<file path="config.mk">
export PLATFORM = asap7
export DESIGN_NAME = button_conditioner
export DESIGN_NICKNAME = d
export VERILOG_FILES = /design/src/rtl/race_input_pkg.sv /design/src/rtl/btn_channel.sv /design/src/rtl/button_conditioner.sv
export SDC_FILE = /design/constraint.sdc
export NUM_CORES = 1
export LEC_CHECK = 0
export ABC_AREA = 1
export BUFFER_PORTS_ARGS = -buffer_cell BUFx2_ASAP7_75t_R
export CAP_MARGIN = 40
export CELL_PAD_IN_SITES_DETAIL_PLACEMENT = 0
export CELL_PAD_IN_SITES_GLOBAL_PLACEMENT = 1
export CORE_MARGIN = 1
export CORE_UTILIZATION = 50
export CORNER = WC
export CTS_BUF_LIST = BUFx8_ASAP7_75t_R
export DETAILED_ROUTE_END_ITERATION = 8
export PLACE_DENSITY_LB_ADDON = 0.1
export SETUP_SLACK_MARGIN = 10.0
export SLEW_MARGIN = 20
export SYNTH_ARGS = -nofsm -noshare
export SYNTH_HDL_FRONTEND = slang
export SYNTH_SLANG_ARGS = --single-unit
</file>
<file path="constraint.sdc">
# times in ps, capacitances in fF
create_clock -name clk50mhz -period 710 [get_ports clk50mhz]
set_input_delay 106.5 -clock clk50mhz [delete_from_list [all_inputs] [get_ports clk50mhz]]
set_output_delay 106.5 -clock clk50mhz [all_outputs]
set_load 2 [all_outputs]
</file>
<file path="src/rtl/race_input_pkg.sv">
// Shared types and sizing helpers for the race-game button front end.
package race_input_pkg;

  typedef enum logic [1:0] {
    IDLE        = 2'd0,
    HOLD_DELAY  = 2'd1,
    HOLD_REPEAT = 2'd2
  } rep_state_e;

  // Bits needed to hold values 0..v-1, never less than one.
  function automatic int clog2_w(input int unsigned v);
    return (v <= 1) ? 1 : $clog2(v);
  endfunction

endpackage

</file>
<file path="src/rtl/btn_channel.sv">
// One button: two-flop synchroniser, stable-count debounce, edge pulses and
// an optional hold-to-repeat FSM. Every output comes straight from a flop.
module btn_channel
  import race_input_pkg::*;
#(
  parameter int DEBOUNCE_CYCLES = 1_000_000,
  parameter int REPEAT_EN       = 1,
  parameter int REPEAT_DELAY    = 25_000_000,
  parameter int REPEAT_PERIOD   = 5_000_000
) (
  input  logic clk50mhz,
  input  logic reset,
  input  logic i_raw,
  output logic o_level,
  output logic o_press,
  output logic o_release,
  output logic o_repeat
);

  localparam int CNT_W  = clog2_w(DEBOUNCE_CYCLES + 1);
  localparam int RC_MAX = (REPEAT_DELAY > REPEAT_PERIOD) ? REPEAT_DELAY : REPEAT_PERIOD;
  localparam int RC_W   = clog2_w(RC_MAX);

  logic             r_s1, r_s2, r_level, r_press, r_release;
  logic [CNT_W-1:0] r_cnt;
  logic             w_accept, w_rise, w_fall;

  assign w_accept = (r_s2 != r_level) && (r_cnt == CNT_W'(DEBOUNCE_CYCLES - 1));
  assign w_rise   = w_accept && !r_level;
  assign w_fall   = w_accept &&  r_level;

  // NOTE: flops are written with non-blocking assignments so every register
  // samples pre-edge values; blocking here would collapse the synchroniser.
  always_ff @(posedge clk50mhz or negedge reset) begin
    if (!reset) begin
      r_s1      <= 1'b0;
      r_s2      <= 1'b0;
      r_level   <= 1'b0;
      r_press   <= 1'b0;
      r_release <= 1'b0;
      r_cnt     <= '0;
    end else begin
      r_s1      <= i_raw;
      r_s2      <= r_s1;
      r_press   <= w_rise;
      r_release <= w_fall;
      if (r_s2 == r_level) begin
        r_cnt <= '0;
      end else if (w_accept) begin
        r_level <= r_s2;
        r_cnt   <= '0;
      end else begin
        r_cnt <= r_cnt + 1'b1;
      end
    end
  end

  assign o_level   = r_level;
  assign o_press   = r_press;
  assign o_release = r_release;

  generate
    if (REPEAT_EN != 0) begin : g_repeat
      rep_state_e      r_state, w_state_nxt;
      logic [RC_W-1:0] r_rc, w_rc_nxt;
      logic            r_repeat, w_repeat_nxt;

      always_ff @(posedge clk50mhz or negedge reset) begin
        if (!reset) begin
          r_state  <= IDLE;
          r_rc     <= '0;
          r_repeat <= 1'b0;
        end else begin
          r_state  <= w_state_nxt;
          r_rc     <= w_rc_nxt;
          r_repeat <= w_repeat_nxt;
        end
      end

      // NOTE: every signal gets a default before the case so no path leaves
      // it unassigned, which would otherwise infer a latch.
      always_comb begin
        w_state_nxt  = r_state;
        w_rc_nxt     = r_rc + 1'b1;
        w_repeat_nxt = 1'b0;
        if (w_fall) begin
          // Release wins over any repeat due in the same cycle.
          w_state_nxt = IDLE;
          w_rc_nxt    = '0;
        end else begin
          case (r_state)
            IDLE: begin
              w_rc_nxt = '0;
              if (w_rise) begin
                w_state_nxt  = HOLD_DELAY;
                w_repeat_nxt = 1'b1;
              end
            end
            HOLD_DELAY: begin
              if (r_rc == RC_W'(REPEAT_DELAY - 1)) begin
                w_state_nxt  = HOLD_REPEAT;
                w_repeat_nxt = 1'b1;
                w_rc_nxt     = '0;
              end
            end
            HOLD_REPEAT: begin
              if (r_rc == RC_W'(REPEAT_PERIOD - 1)) begin
                w_repeat_nxt = 1'b1;
                w_rc_nxt     = '0;
              end
            end
            default: begin
              w_state_nxt = IDLE;
              w_rc_nxt    = '0;
            end
          endcase
        end
      end

      assign o_repeat = r_repeat;
    end else begin : g_no_repeat
      assign o_repeat = r_press;
    end
  endgenerate

endmodule

</file>
<file path="src/rtl/button_conditioner.sv">
// Player-input front end: N_BTN independent conditioned button channels
// between the board pins and the game logic.
module button_conditioner #(
  parameter int N_BTN           = 2,
  parameter int DEBOUNCE_CYCLES = 1_000_000,
  parameter int REPEAT_EN       = 1,
  parameter int REPEAT_DELAY    = 25_000_000,
  parameter int REPEAT_PERIOD   = 5_000_000
) (
  input  logic             clk50mhz,
  input  logic             reset,
  input  logic [N_BTN-1:0] btn_raw,
  output logic [N_BTN-1:0] btn_level,
  output logic [N_BTN-1:0] btn_press,
  output logic [N_BTN-1:0] btn_release,
  output logic [N_BTN-1:0] btn_repeat
);

  for (genvar i = 0; i < N_BTN; i++) begin : g_ch
    btn_channel #(
      .DEBOUNCE_CYCLES(DEBOUNCE_CYCLES),
      .REPEAT_EN      (REPEAT_EN),
      .REPEAT_DELAY   (REPEAT_DELAY),
      .REPEAT_PERIOD  (REPEAT_PERIOD)
    ) u_ch (
      .clk50mhz (clk50mhz),
      .reset    (reset),
      .i_raw    (btn_raw[i]),
      .o_level  (btn_level[i]),
      .o_press  (btn_press[i]),
      .o_release(btn_release[i]),
      .o_repeat (btn_repeat[i])
    );
  end

endmodule

</file>
==> metrics.cfg, run 1 <==
[outcome]
status = completed

[place]
dp_hpwl_mm = 1.087
post-place-ws_ps = 163.9
placedInstanceArea_sq_um = 104.3
gp_congestion = 0.5886
io_buffers = 11

[yosys]
netlist_area_sq_um = 97.45
async_reset_ff_share_pct = 100.0
post-synth-top-count-cell = DFFASRHQNx1
synth_common_cells = 106 x DFFASRHQNx1, 99 x NAND2x1, 95 x NOR2x1
avgSynthCellArea_sq_um = 0.1437
ys.flop_type = DFFASRHQNx1
synth_cell_types = 30
netlist_instances = 678
ys_warn_count = 1
yosysSeqAreaShare_pct = 41.23
synth_area_leaders = DFFASRHQNx1 41%, NAND2x1 8.9%, NOR2x1 8.5%
synth_top_area_share_pct = 41.23
ys_seq_elements = 106
yosys.area.top_type = DFFASRHQNx1

[floorplan]
die_w_microns = 15.96
core-area_sq_um = 191.8
io_pins = 12
start_util_pct = 50.80
die_h_microns = 15.96
placementRows = 51
dieArea_sq_um = 254.7

[clock_network]
path_clk_slew_ps = 31
postCtsSetupBuffers = 0
hold_buffers = 0
cts-root-buf = BUFx8
cts_resized = 0
clk_path_buf_depth = 2
cts_sinks = 106
clock_latency_ps = 80
cts_tree = done
cts_buffers = 9
htreeDepth = 3

[timing]
worst_slack_ps = 159.4
skew_ps = 5.548
maxSlewViolCount = 0
clock.fmax_mhz = 1816
tightest_slew_ps = 181.2
totalNegativeSetupSlack_ps = 0
relSlewSlack_pct = 43.37
finalSetupViolCount = 0
period_needed_ps = 550.6
hold_viol = 0
grt_setup_unrepaired = no
fin_crit_sh_pct = 77.54

[power_and_ir_drop]
power-per-cell-area_nw_per_um2 = 1662
finalPower_mw = 0.1787
switching_share_pct = 33.39
leakage_nw = 1007
power_frac_seq_pct = 44.0
ir_drop_mv = 1.195
switchingPower_mw = 0.05966
power_frac_clock_pct = 49.8
internal_power_mw = 0.1180
comb_power_share_pct = 6.2

[drt]
drt_iter0_markers = 97
wl_per_cell_microns = 1.594
final_antenna_net_count = 0
drtPass1Iterations = 4
routed_via_density = 6.166
vias = 5562
wl_mm = 1.438
drc_errors = 0

[setup_path]
reg2reg_slack_ps = 159
critical_path_arrival_ps = 622
endpoint = g_ch[0].u_ch.g_repeat.r_rc[3]
cp-end-kind = flip-flop
r2r-end = g_ch[0].u_ch.g_repeat.r_rc[3]
crit_slowest_cell = DFFASRHQNx1
crit_required_ps = 782
worst-path-stages = 8
crit_family = simple AND/OR/NAND/NOR gates
crit_path_max_fanout = 14
path_buf_inv = 2
critPathMaxStageDelay_ps = 110
start_kind = flip-flop
r2r_cells = 8
setup.worst_path.start = g_ch[0].u_ch.o_level
worstPathCellList = XOR2x2, INVx2, NOR3x2, NAND3x2, OA21x2, NAND2x2, BUFx6f, NOR2x1
worst-setup-path-type = flip-flop to flip-flop
worstReg2RegStart = g_ch[0].u_ch.o_level

[grt]
grtUsageTotal_pct = 7.274
grt_pass1_vias = 5437
grt_pass1_wl_mm = 2.507
grt_max_degree = 63
grt_overflow = 0

[final_layout]
antennaDiodeCount = 0
postLayoutCellArea_sq_um = 107.5
syn_to_final_growth_pct = 10.31
nets = 799
drive_above_1_share_pct = 21.50

[run]
maxCapViolCount = 0

[min_path]
hp-class = input port to flip-flop

-- stage by stage --
step | std cells | hold WS (ps) | utilization [%]
CTS | 900 | 19.90 | 55.76
global placement | 884 | 70.11 | 54.39
global route | 902 | 16.18 | 56.03
finish | 902 | 23.36 | 56.03
floorplan | 783 | 67.23 | -
detailed placement | 884 | 69.48 | 54.39
-- how the worst min path moves through the flow --
stage | start | end | cells after the start
2_1_floorplan | g_ch[0].u_ch.r_s1 | g_ch[0].u_ch.r_s2 | 1
3_3_place_gp | g_ch[0].u_ch.r_s1 | g_ch[0].u_ch.r_s2 | 1
3_5_place_dp | g_ch[0].u_ch.r_s1 | g_ch[0].u_ch.r_s2 | 1
4_1_cts | btn_raw[0] | g_ch[0].u_ch.r_s1 | 1
5_1_grt | btn_raw[0] | g_ch[0].u_ch.r_s1 | 1
6_report | btn_raw[0] | g_ch[0].u_ch.r_s1 | 1
-- worst reg2reg max path, delay by kind of cell, from the launching register on --
kind                   cells  stage delay (ps)
AO/OA/AOI/OAI              1               42
XOR/XNOR                   1               94
buffers and inverters      2              115
flip-flops                 1              110
AND/OR/NAND/NOR            4              181
-- per-layer routing --
layer / vias to the layer above / track usage (%) / share of wire (%) / wire length, microns
M1: 2210 / - / - / -
M2: 3183 / 16.25 / 40 / 573
M3: 151 / 15.82 / 54 / 775
M4: 18 / 1.603 / 4.5 / 65
M5: 0 / 1.601 / 1.5 / 22
M6: 0 / 0 / 0 / 0
M7: - / 0 / 0 / 0
-- layout by cell type, fill, tap and decap left out, drive strengths merged --
master	synthesis	final
NOR2	139	139
OR4	3	3
XOR2	27	27
CKINVDC	0	2
OA21	8	8
XNOR2	16	16
AOI21	17	17
AO21	11	11
BUF	15	25
AND2	22	22
AND3	43	43
NOR3	11	11
OR2	2	2
DFFASRHQN	106	106
OR3	14	14
AOI22	2	2
INV	92	97
NAND2	109	109
TIEHI	1	106
NAND3	22	22
OAI21	15	15
AND4	3	3
-- cell type report --
cell class	instances	area, sq um
fillers	1010	84.35
multi-input cells	464	51.23
flip-flops and latches	106	40.18
tie cells	106	4.636
inverters	92	4.126
well taps	102	2.974
repair buffers	16	1.706
clock buffers	9	1.575
clock inverters	7	1.064
-- power groups by stage --
stage	logic, mW	clock network [mW]	registers, mW
after floorplan	0.00702	0	0.0807
after CTS	0.0104	0.0915	0.0786
after detailed placement	0.0104	0	0.0808
final	0.0112	0.0889	0.0786
after global placement	0.0103	0	0.0808
after global routing	0.0121	0.0957	0.0786
-- registers in the layout, summed over array words and instances, names as in the netlist --
signal	cells
g_ch.u_ch.o_repeat	2
g_ch.u_ch.o_release	2
g_ch.u_ch.g_repeat.r_state	4
g_ch.u_ch.r_s2	2
g_ch.u_ch.r_s1	2
g_ch.u_ch.g_repeat.r_rc	50
g_ch.u_ch.o_level	2
g_ch.u_ch.o_press	2
g_ch.u_ch.r_cnt	40
-- kinds of logic after synthesis --
| family | Yosys count | share of synthesized area [%] |
|---|---|---|
| AO/OA/AOI/OAI | 53 | 5.955 |
| AND/OR/NAND/NOR | 368 | 39.54 |
| flip-flops | 106 | 41.23 |
| XOR/XNOR | 43 | 7.077 |
| buffers and inverters | 107 | 6.149 |
| other | 1 | 0.04488 |
Power figures use the tool's default switching activity.
==> run 2, diff against run 1 <==
Settings changed: CORE_UTILIZATION 50 to 48.
Clock period 710 ps to 470 ps, I/O delays scaled along.
==> run 2 against run 1 <==
Net effect: sequential power is 50% higher; first-iteration DRC count is 3.1% lower; clock power grew 45%; die area rose by 3.6%; maximum frequency grew 24%; combinational power up 51%; core utilization down 0.29 points; clock-buffer cell count stayed put; via count increased by 2.1%; critical path type unchanged; highest routed layer unchanged.
==> metrics.cfg, run 2 (synthesis gave the netlist of run 1 again) <==
[setup_path]
path_buf_inv = 1  ; -1
crit_path_max_fanout = 12  ; -2
critical_path_arrival_ps = 492  ; -130 ps
crit_slowest_cell = DFFASRHQNx1
cp-end-kind = flip-flop
crit_required_ps = 519  ; -263 ps
worst-setup-path-type = flip-flop to flip-flop
worstPathCellList = NOR2x1, NAND3x2, NOR2x2, NAND3x2, OA21x2, NAND2x2, BUFx6f, NOR2x1
crit_family = simple AND/OR/NAND/NOR gates
start_kind = flip-flop
critPathMaxStageDelay_ps = 109  ; about the same

[floorplan]
io_pins = 12  ; unchanged
placementRows = 52  ; +2.0%
die_h_microns = 16.25  ; +1.8%
core-area_sq_um = 199.4  ; +3.9%
start_util_pct = 48.87  ; -1.9 points
dieArea_sq_um = 264.0  ; +3.6%
die_w_microns = 16.25  ; +1.8%

[final_layout]
drive_above_1_share_pct = 26.64  ; +5.1 points
syn_to_final_growth_pct = 14.05
postLayoutCellArea_sq_um = 111.1  ; +3.4%
top_register = g_ch.u_ch.g_repeat.r_rc
largest_register_ffs = 50  ; unchanged
antennaDiodeCount = 0  ; unchanged
utilization_pct = 55.74  ; -0.29 points
layout_common_cells = 106 x DFFASRHQNx1, 106 x TIEHIx1, 99 x NAND2x1, 95 x NOR2x1, 86 x INVx1
nets = 855  ; +7.0%
reg_top3 = g_ch.u_ch.g_repeat.r_rc (50), g_ch.u_ch.r_cnt (40), g_ch.u_ch.g_repeat.r_state (4)
instances_no_fill = 960  ; +6.4%

[timing]
totalNegativeSetupSlack_ps = 0  ; unchanged
relSlewSlack_pct = 58.76  ; +15 points
fin_crit_sh_pct = 94.43  ; +17 points
grt_setup_unrepaired = yes
tightest_slew_ps = 132.0  ; -49.24 ps
hold_viol = 0  ; unchanged
maxSlewViolCount = 0  ; unchanged
clock.fmax_mhz = 2253  ; +24%
worst_slack_ps = 26.19  ; -133.3 ps
finalSetupViolCount = 0  ; unchanged
period_needed_ps = 443.8  ; -106.7 ps
skew_ps = 6.121  ; +0.5732 ps
whs_ps = 8.512  ; -14.85 ps

[min_path]
hp-class = input port to asynchronous set/reset pin

[place]
post-place-ws_ps = 15.91  ; -148.0 ps
io_buffers = 11  ; unchanged
gp_congestion = 0.5701  ; -3.1%
dp_cells = 930  ; +5.2%
placedInstanceArea_sq_um = 107.8  ; +3.3%
dp_hpwl_mm = 1.101  ; +1.3%

[power_and_ir_drop]
finalPower_mw = 0.2646  ; +48%
ir_drop_mv = 1.363  ; +14%
leakage_nw = 1090  ; +8.3%
power-per-cell-area_nw_per_um2 = 2381  ; +43%

[drt]
drt-m2-wl_microns = 621  ; +8.4%
wl_mm = 1.442  ; +0.28%
routed_via_density = 5.914  ; -4.1%
vias = 5677  ; +2.1%
wl_per_cell_microns = 1.502  ; -5.8%
drtPass1Iterations = 3  ; -1
wl_m3_microns = 736  ; -5.0%
drt_iter0_markers = 94  ; -3.1%
final_antenna_net_count = 0  ; unchanged
drc_errors = 0  ; unchanged
routed.top_layer = M5
wl_m4_microns = 53  ; -18%

[clock_network]
htreeDepth = 3  ; unchanged
cts_sinks = 106  ; unchanged
cts_buffers = 9  ; unchanged
cts_resized = 0  ; unchanged
clk_path_buf_depth = 2  ; unchanged
cts_tree = done
path_clk_slew_ps = 31  ; about the same
cts-root-buf = BUFx8
clock_latency_ps = 80  ; about the same

[outcome]
status = completed

[grt]
grt_pass1_wl_mm = 2.489  ; -0.72%
grt_max_degree = 43  ; -32%
grt_overflow = 0  ; unchanged
grtUsageTotal_pct = 7.102  ; -0.17 points
grt_pass1_vias = 5493  ; +1.0%

[run]
maxCapViolCount = 0  ; unchanged

[run 2: cell types whose count changed in the layout (fill, tap and decap cells not counted), sizes merged]
cell     change
INV          +1
BUF         +56
CKINVDC      -1
[run 2: path summary, 6_finish.rpt]
path,endpoint,cells past startpoint,slack (ps),startpoint
worst max-delay path,g_ch[0].u_ch.g_repeat.r_rc[24],8,26,g_ch[0].u_ch.r_cnt[4]
worst min-delay path,g_ch[1].u_ch.r_cnt[12],1,9,reset
worst max register to register,g_ch[0].u_ch.g_repeat.r_rc[24],8,26,g_ch[0].u_ch.r_cnt[4]
worst min register to register,g_ch[0].u_ch.r_s2,1,68,g_ch[0].u_ch.r_s1
max in group asynchronous,g_ch[0].u_ch.g_repeat.r_rc[23],2,333,reset
min in group clk50mhz,g_ch[1].u_ch.r_s1,2,14,btn_raw[1]
[run 2: final cells by class]
type                    instances  area, sq um
clock inverters                 7       0.7436
multi-input cells             464        51.23
repair buffers                 72        5.613
inverters                      92        4.126
well taps                     104        3.033
flip-flops and latches        106        40.18
clock buffers                   9        1.575
tie cells                     106        4.636
fillers                      1062        88.25
[run 2: metal layers]
| metal | global-route usage [%] | vias to the layer above |
|---|---|---|
| M7 | 0 | - |
| M6 | 0 | 0 |
| M5 | 2.024 | 0 |
| M4 | 1.339 | 23 |
| M3 | 14.66 | 119 |
| M2 | 16.63 | 3213 |
| M1 | - | 2322 |
[run 2: where the power goes]
part,internal [mW],total [mW],switching [mW]
clock network,0.0562,0.129,0.0730
registers,0.117,0.118,0.00117
logic,0.00342,0.0169,0.0127
[run 2: timing repair]
| item | 4_1_cts | 5_1_grt |
|---|---|---|
| endpoints found under the hold margin | 2 | 0 |
| setup buffers | 0 | 12 |
| hold buffers | 2 | 0 |
| endpoints found under the setup margin | 0 | 41 |
==> run 3, diff against run 2 <==
Settings changed: CORE_UTILIZATION 48 to 47, CTS_BUF_LIST BUFx8_ASAP7_75t_R to unset.
==> run 3 against run 2 <==
Net effect: flip-flop and latch count is the same; die area grew 1.9%; total power shrank 7.1%; largest cell class unchanged; hold slack gained 8.5 ps; combinational power grew 6%.
==> metrics.cfg, run 3 (synthesis gave the netlist of run 1 again) <==
[place]
dp_cells = 938  ; +0.86%
io_buffers = 11  ; unchanged
gp_congestion = 0.5553  ; -2.6%
dp_hpwl_mm = 1.135  ; +3.1%

[outcome]
status = completed

[setup_path]
crit_required_ps = 540  ; +22 ps
worstReg2RegStart = g_ch[0].u_ch.g_repeat.r_rc[18]
r2r-end = g_ch[0].u_ch.g_repeat.r_rc[2]
start_kind = flip-flop
cp-end-kind = flip-flop
worst-setup-path-type = flip-flop to flip-flop
critical_path_arrival_ps = 515  ; +23 ps
r2r_cells = 10  ; +2
reg2reg_slack_ps = 25  ; about the same
crit_path_max_fanout = 15  ; +3

[drt]
wl_mm = 1.504  ; +4.3%
drc_errors = 0  ; unchanged
wl_m3_microns = 789  ; +7.2%
drt_iter0_markers = 80  ; -15%
final_antenna_net_count = 0  ; unchanged
drt-m2-wl_microns = 627  ; +0.97%
routed_via_density = 5.929  ; +0.26%
wl_per_cell_microns = 1.522  ; +1.3%
wl_m4_microns = 63  ; +19%
vias = 5858  ; +3.2%
drtPass1Iterations = 3  ; unchanged

[timing]
tightest_slew_ps = 244.5  ; +112.5 ps
grt_setup_unrepaired = yes
finalSetupViolCount = 0  ; unchanged
totalNegativeSetupSlack_ps = 0  ; unchanged
whs_ps = 17.00  ; +8.490 ps
clock.fmax_mhz = 2249  ; -0.21%
period_needed_ps = 444.7  ; +0.9133 ps
fin_crit_sh_pct = 94.62  ; +0.19 points
relSlewSlack_pct = 23.61  ; -35 points
hold_viol = 0  ; unchanged
skew_ps = 7.497  ; +1.376 ps
maxSlewViolCount = 0  ; unchanged

[min_path]
hp-class = input port to flip-flop
holdPathStages = 3
worstHoldEndpoint = g_ch[0].u_ch.r_s1
min_from = btn_raw[0]

[power_and_ir_drop]
internal_power_mw = 0.1595  ; -9.7%
ir_drop_mv = 1.016  ; -25%
switching_share_pct = 34.62  ; +1.8 points
switchingPower_mw = 0.08505  ; -2.0%
power_frac_seq_pct = 47.8  ; +3.0 points
finalPower_mw = 0.2457  ; -7.1%
leakage_nw = 1137  ; +4.3%
comb_power_share_pct = 7.3  ; +0.9 points
power-per-cell-area_nw_per_um2 = 2172  ; -8.8%
power_frac_clock_pct = 44.9  ; -3.9 points

[final_layout]
layout_common_cells = 106 x DFFASRHQNx1, 106 x TIEHIx1, 98 x NAND2x1, 95 x NOR2x1, 88 x BUFx2
largest_register_ffs = 50  ; unchanged
nets = 881  ; +3.0%
top_register = g_ch.u_ch.g_repeat.r_rc
drive_above_1_share_pct = 29.14  ; +2.5 points
fill_cells = 1117  ; +5.2%
antennaDiodeCount = 0  ; unchanged
reg_top3 = g_ch.u_ch.g_repeat.r_rc (50), g_ch.u_ch.r_cnt (40), g_ch.u_ch.g_repeat.r_state (4)
syn_to_final_growth_pct = 16.07
instances_no_fill = 988  ; +2.9%

[grt]
grt_max_degree = 57  ; +33%
grt_pass1_vias = 5567  ; +1.3%
grt_overflow = 0  ; unchanged
grtUsageTotal_pct = 7.136  ; +0.034 points
grt_pass1_wl_mm = 2.514  ; +1.0%

[clock_network]
cts_buffers = 9  ; unchanged
cts_sinks = 106  ; unchanged
cts-root-buf = BUFx4
htreeDepth = 3  ; unchanged
cts_tree = done
path_clk_slew_ps = 46  ; +15 ps
clock_latency_ps = 98  ; +18 ps
clk_path_buf_depth = 2  ; unchanged

[floorplan]
placementRows = 53  ; +1.9%
core-area_sq_um = 205.5  ; +3.1%
die_h_microns = 16.40  ; +0.93%
start_util_pct = 47.41  ; -1.5 points
dieArea_sq_um = 268.9  ; +1.9%
die_w_microns = 16.40  ; +0.93%
io_pins = 12  ; unchanged

[run]
maxCapViolCount = 0  ; unchanged

## run 3: cell types whose count changed in the layout (fill, tap and decap cells not counted), moves of 2 or more
cell | before | now
BUFx12f | 0 | 2
BUFx4 | 1 | 10
BUFx2 | 64 | 88
BUFx8 | 9 | 1
BUFx3 | 3 | 1
## run 3: power groups by stage
| stage | sequential (mW) | clock, mW | combinational, mW |
|---|---|---|---|
| 6_report | 0.118 | 0.110 | 0.0179 |
| 3_3_place_gp | 0.122 | 0 | 0.0164 |
| 2_1_floorplan | 0.122 | 0 | 0.0102 |
| 5_1_grt | 0.118 | 0.120 | 0.0193 |
| 3_5_place_dp | 0.122 | 0 | 0.0166 |
| 4_1_cts | 0.118 | 0.114 | 0.0171 |
## run 3: critical path: stages (launching register included)
cell and delay, ps:
DFFASRHQNx1 119, NOR2x2 33, AND2x2 38, NAND2x1 30, NOR2x1 30, NAND2x1 22
NAND2x1 16, NAND2x1 31, NAND2x2 30, BUFx12f 45, NOR2x1 20
## run 3: worst max path at each step
| stage | from | endpoint | slack, ps | depth (start not counted) |
|---|---|---|---|---|
| 2_1_floorplan | g_ch[0].u_ch.g_repeat.r_rc[0] | g_ch[0].u_ch.g_repeat.r_rc[10] | 34 | 10 |
| 3_3_place_gp | g_ch[1].u_ch.g_repeat.r_rc[0] | g_ch[1].u_ch.g_repeat.r_rc[13] | 17 | 9 |
| 3_5_place_dp | g_ch[1].u_ch.g_repeat.r_rc[0] | g_ch[1].u_ch.g_repeat.r_rc[16] | 10 | 9 |
| 4_1_cts | g_ch[1].u_ch.g_repeat.r_rc[12] | g_ch[1].u_ch.g_repeat.r_rc[8] | 10 | 9 |
| 5_1_grt | g_ch[0].u_ch.g_repeat.r_rc[23] | g_ch[0].u_ch.g_repeat.r_rc[3] | 7 | 11 |
| 6_report | g_ch[0].u_ch.g_repeat.r_rc[18] | g_ch[0].u_ch.g_repeat.r_rc[2] | 25 | 10 |
## run 3: metal layers
metal,GRT usage [%],share of wire [%],up-vias
M1,-,-,2373
M2,16.62,42,3321
M3,14.94,52,146
M4,1.344,4.2,18
M5,1.854,1.6,0
M6,0,0,0
M7,0,0,-
## run 3: final cells by class
cell class / instances / area, sq um / share of cell area [%]
clock buffers: 11 / 1.166 / 1.031
clock inverters: 5 / 0.4666 / 0.4125
inverters: 92 / 4.126 / 3.648
multi-input cells: 464 / 51.42 / 45.46
flip-flops and latches: 106 / 40.18 / 35.52
well taps: 106 / 3.091 / 2.733
tie cells: 106 / 4.636 / 4.099
repair buffers: 98 / 8.019 / 7.089
## run 3: timing repair
| item | in CTS | in global routing |
|---|---|---|
| gates cloned | 0 | 1 |
| pin swaps | 1 | 8 |
| endpoints found under the hold margin | 2 | 1 |
| hold buffers | 4 | 1 |
| resized for setup | 0 | 7 |
| endpoints found under the setup margin | 11 | 39 |
| setup buffers | 3 | 25 |
## run 3: through the flow
| step | utilization (%) | setup slack [ps] | area [sq um] |
|---|---|---|---|
| 2_1_floorplan | - | 34.18 | 102.0 |
| 3_3_place_gp | 52.76 | 17.18 | 108.4 |
| 3_5_place_dp | 52.76 | 10.35 | 108.4 |
| 4_1_cts | 53.84 | 10.46 | 110.7 |
| 5_1_grt | 55.03 | 7.062 | 113.1 |
| 6_report | 55.03 | 25.28 | 113.1 |
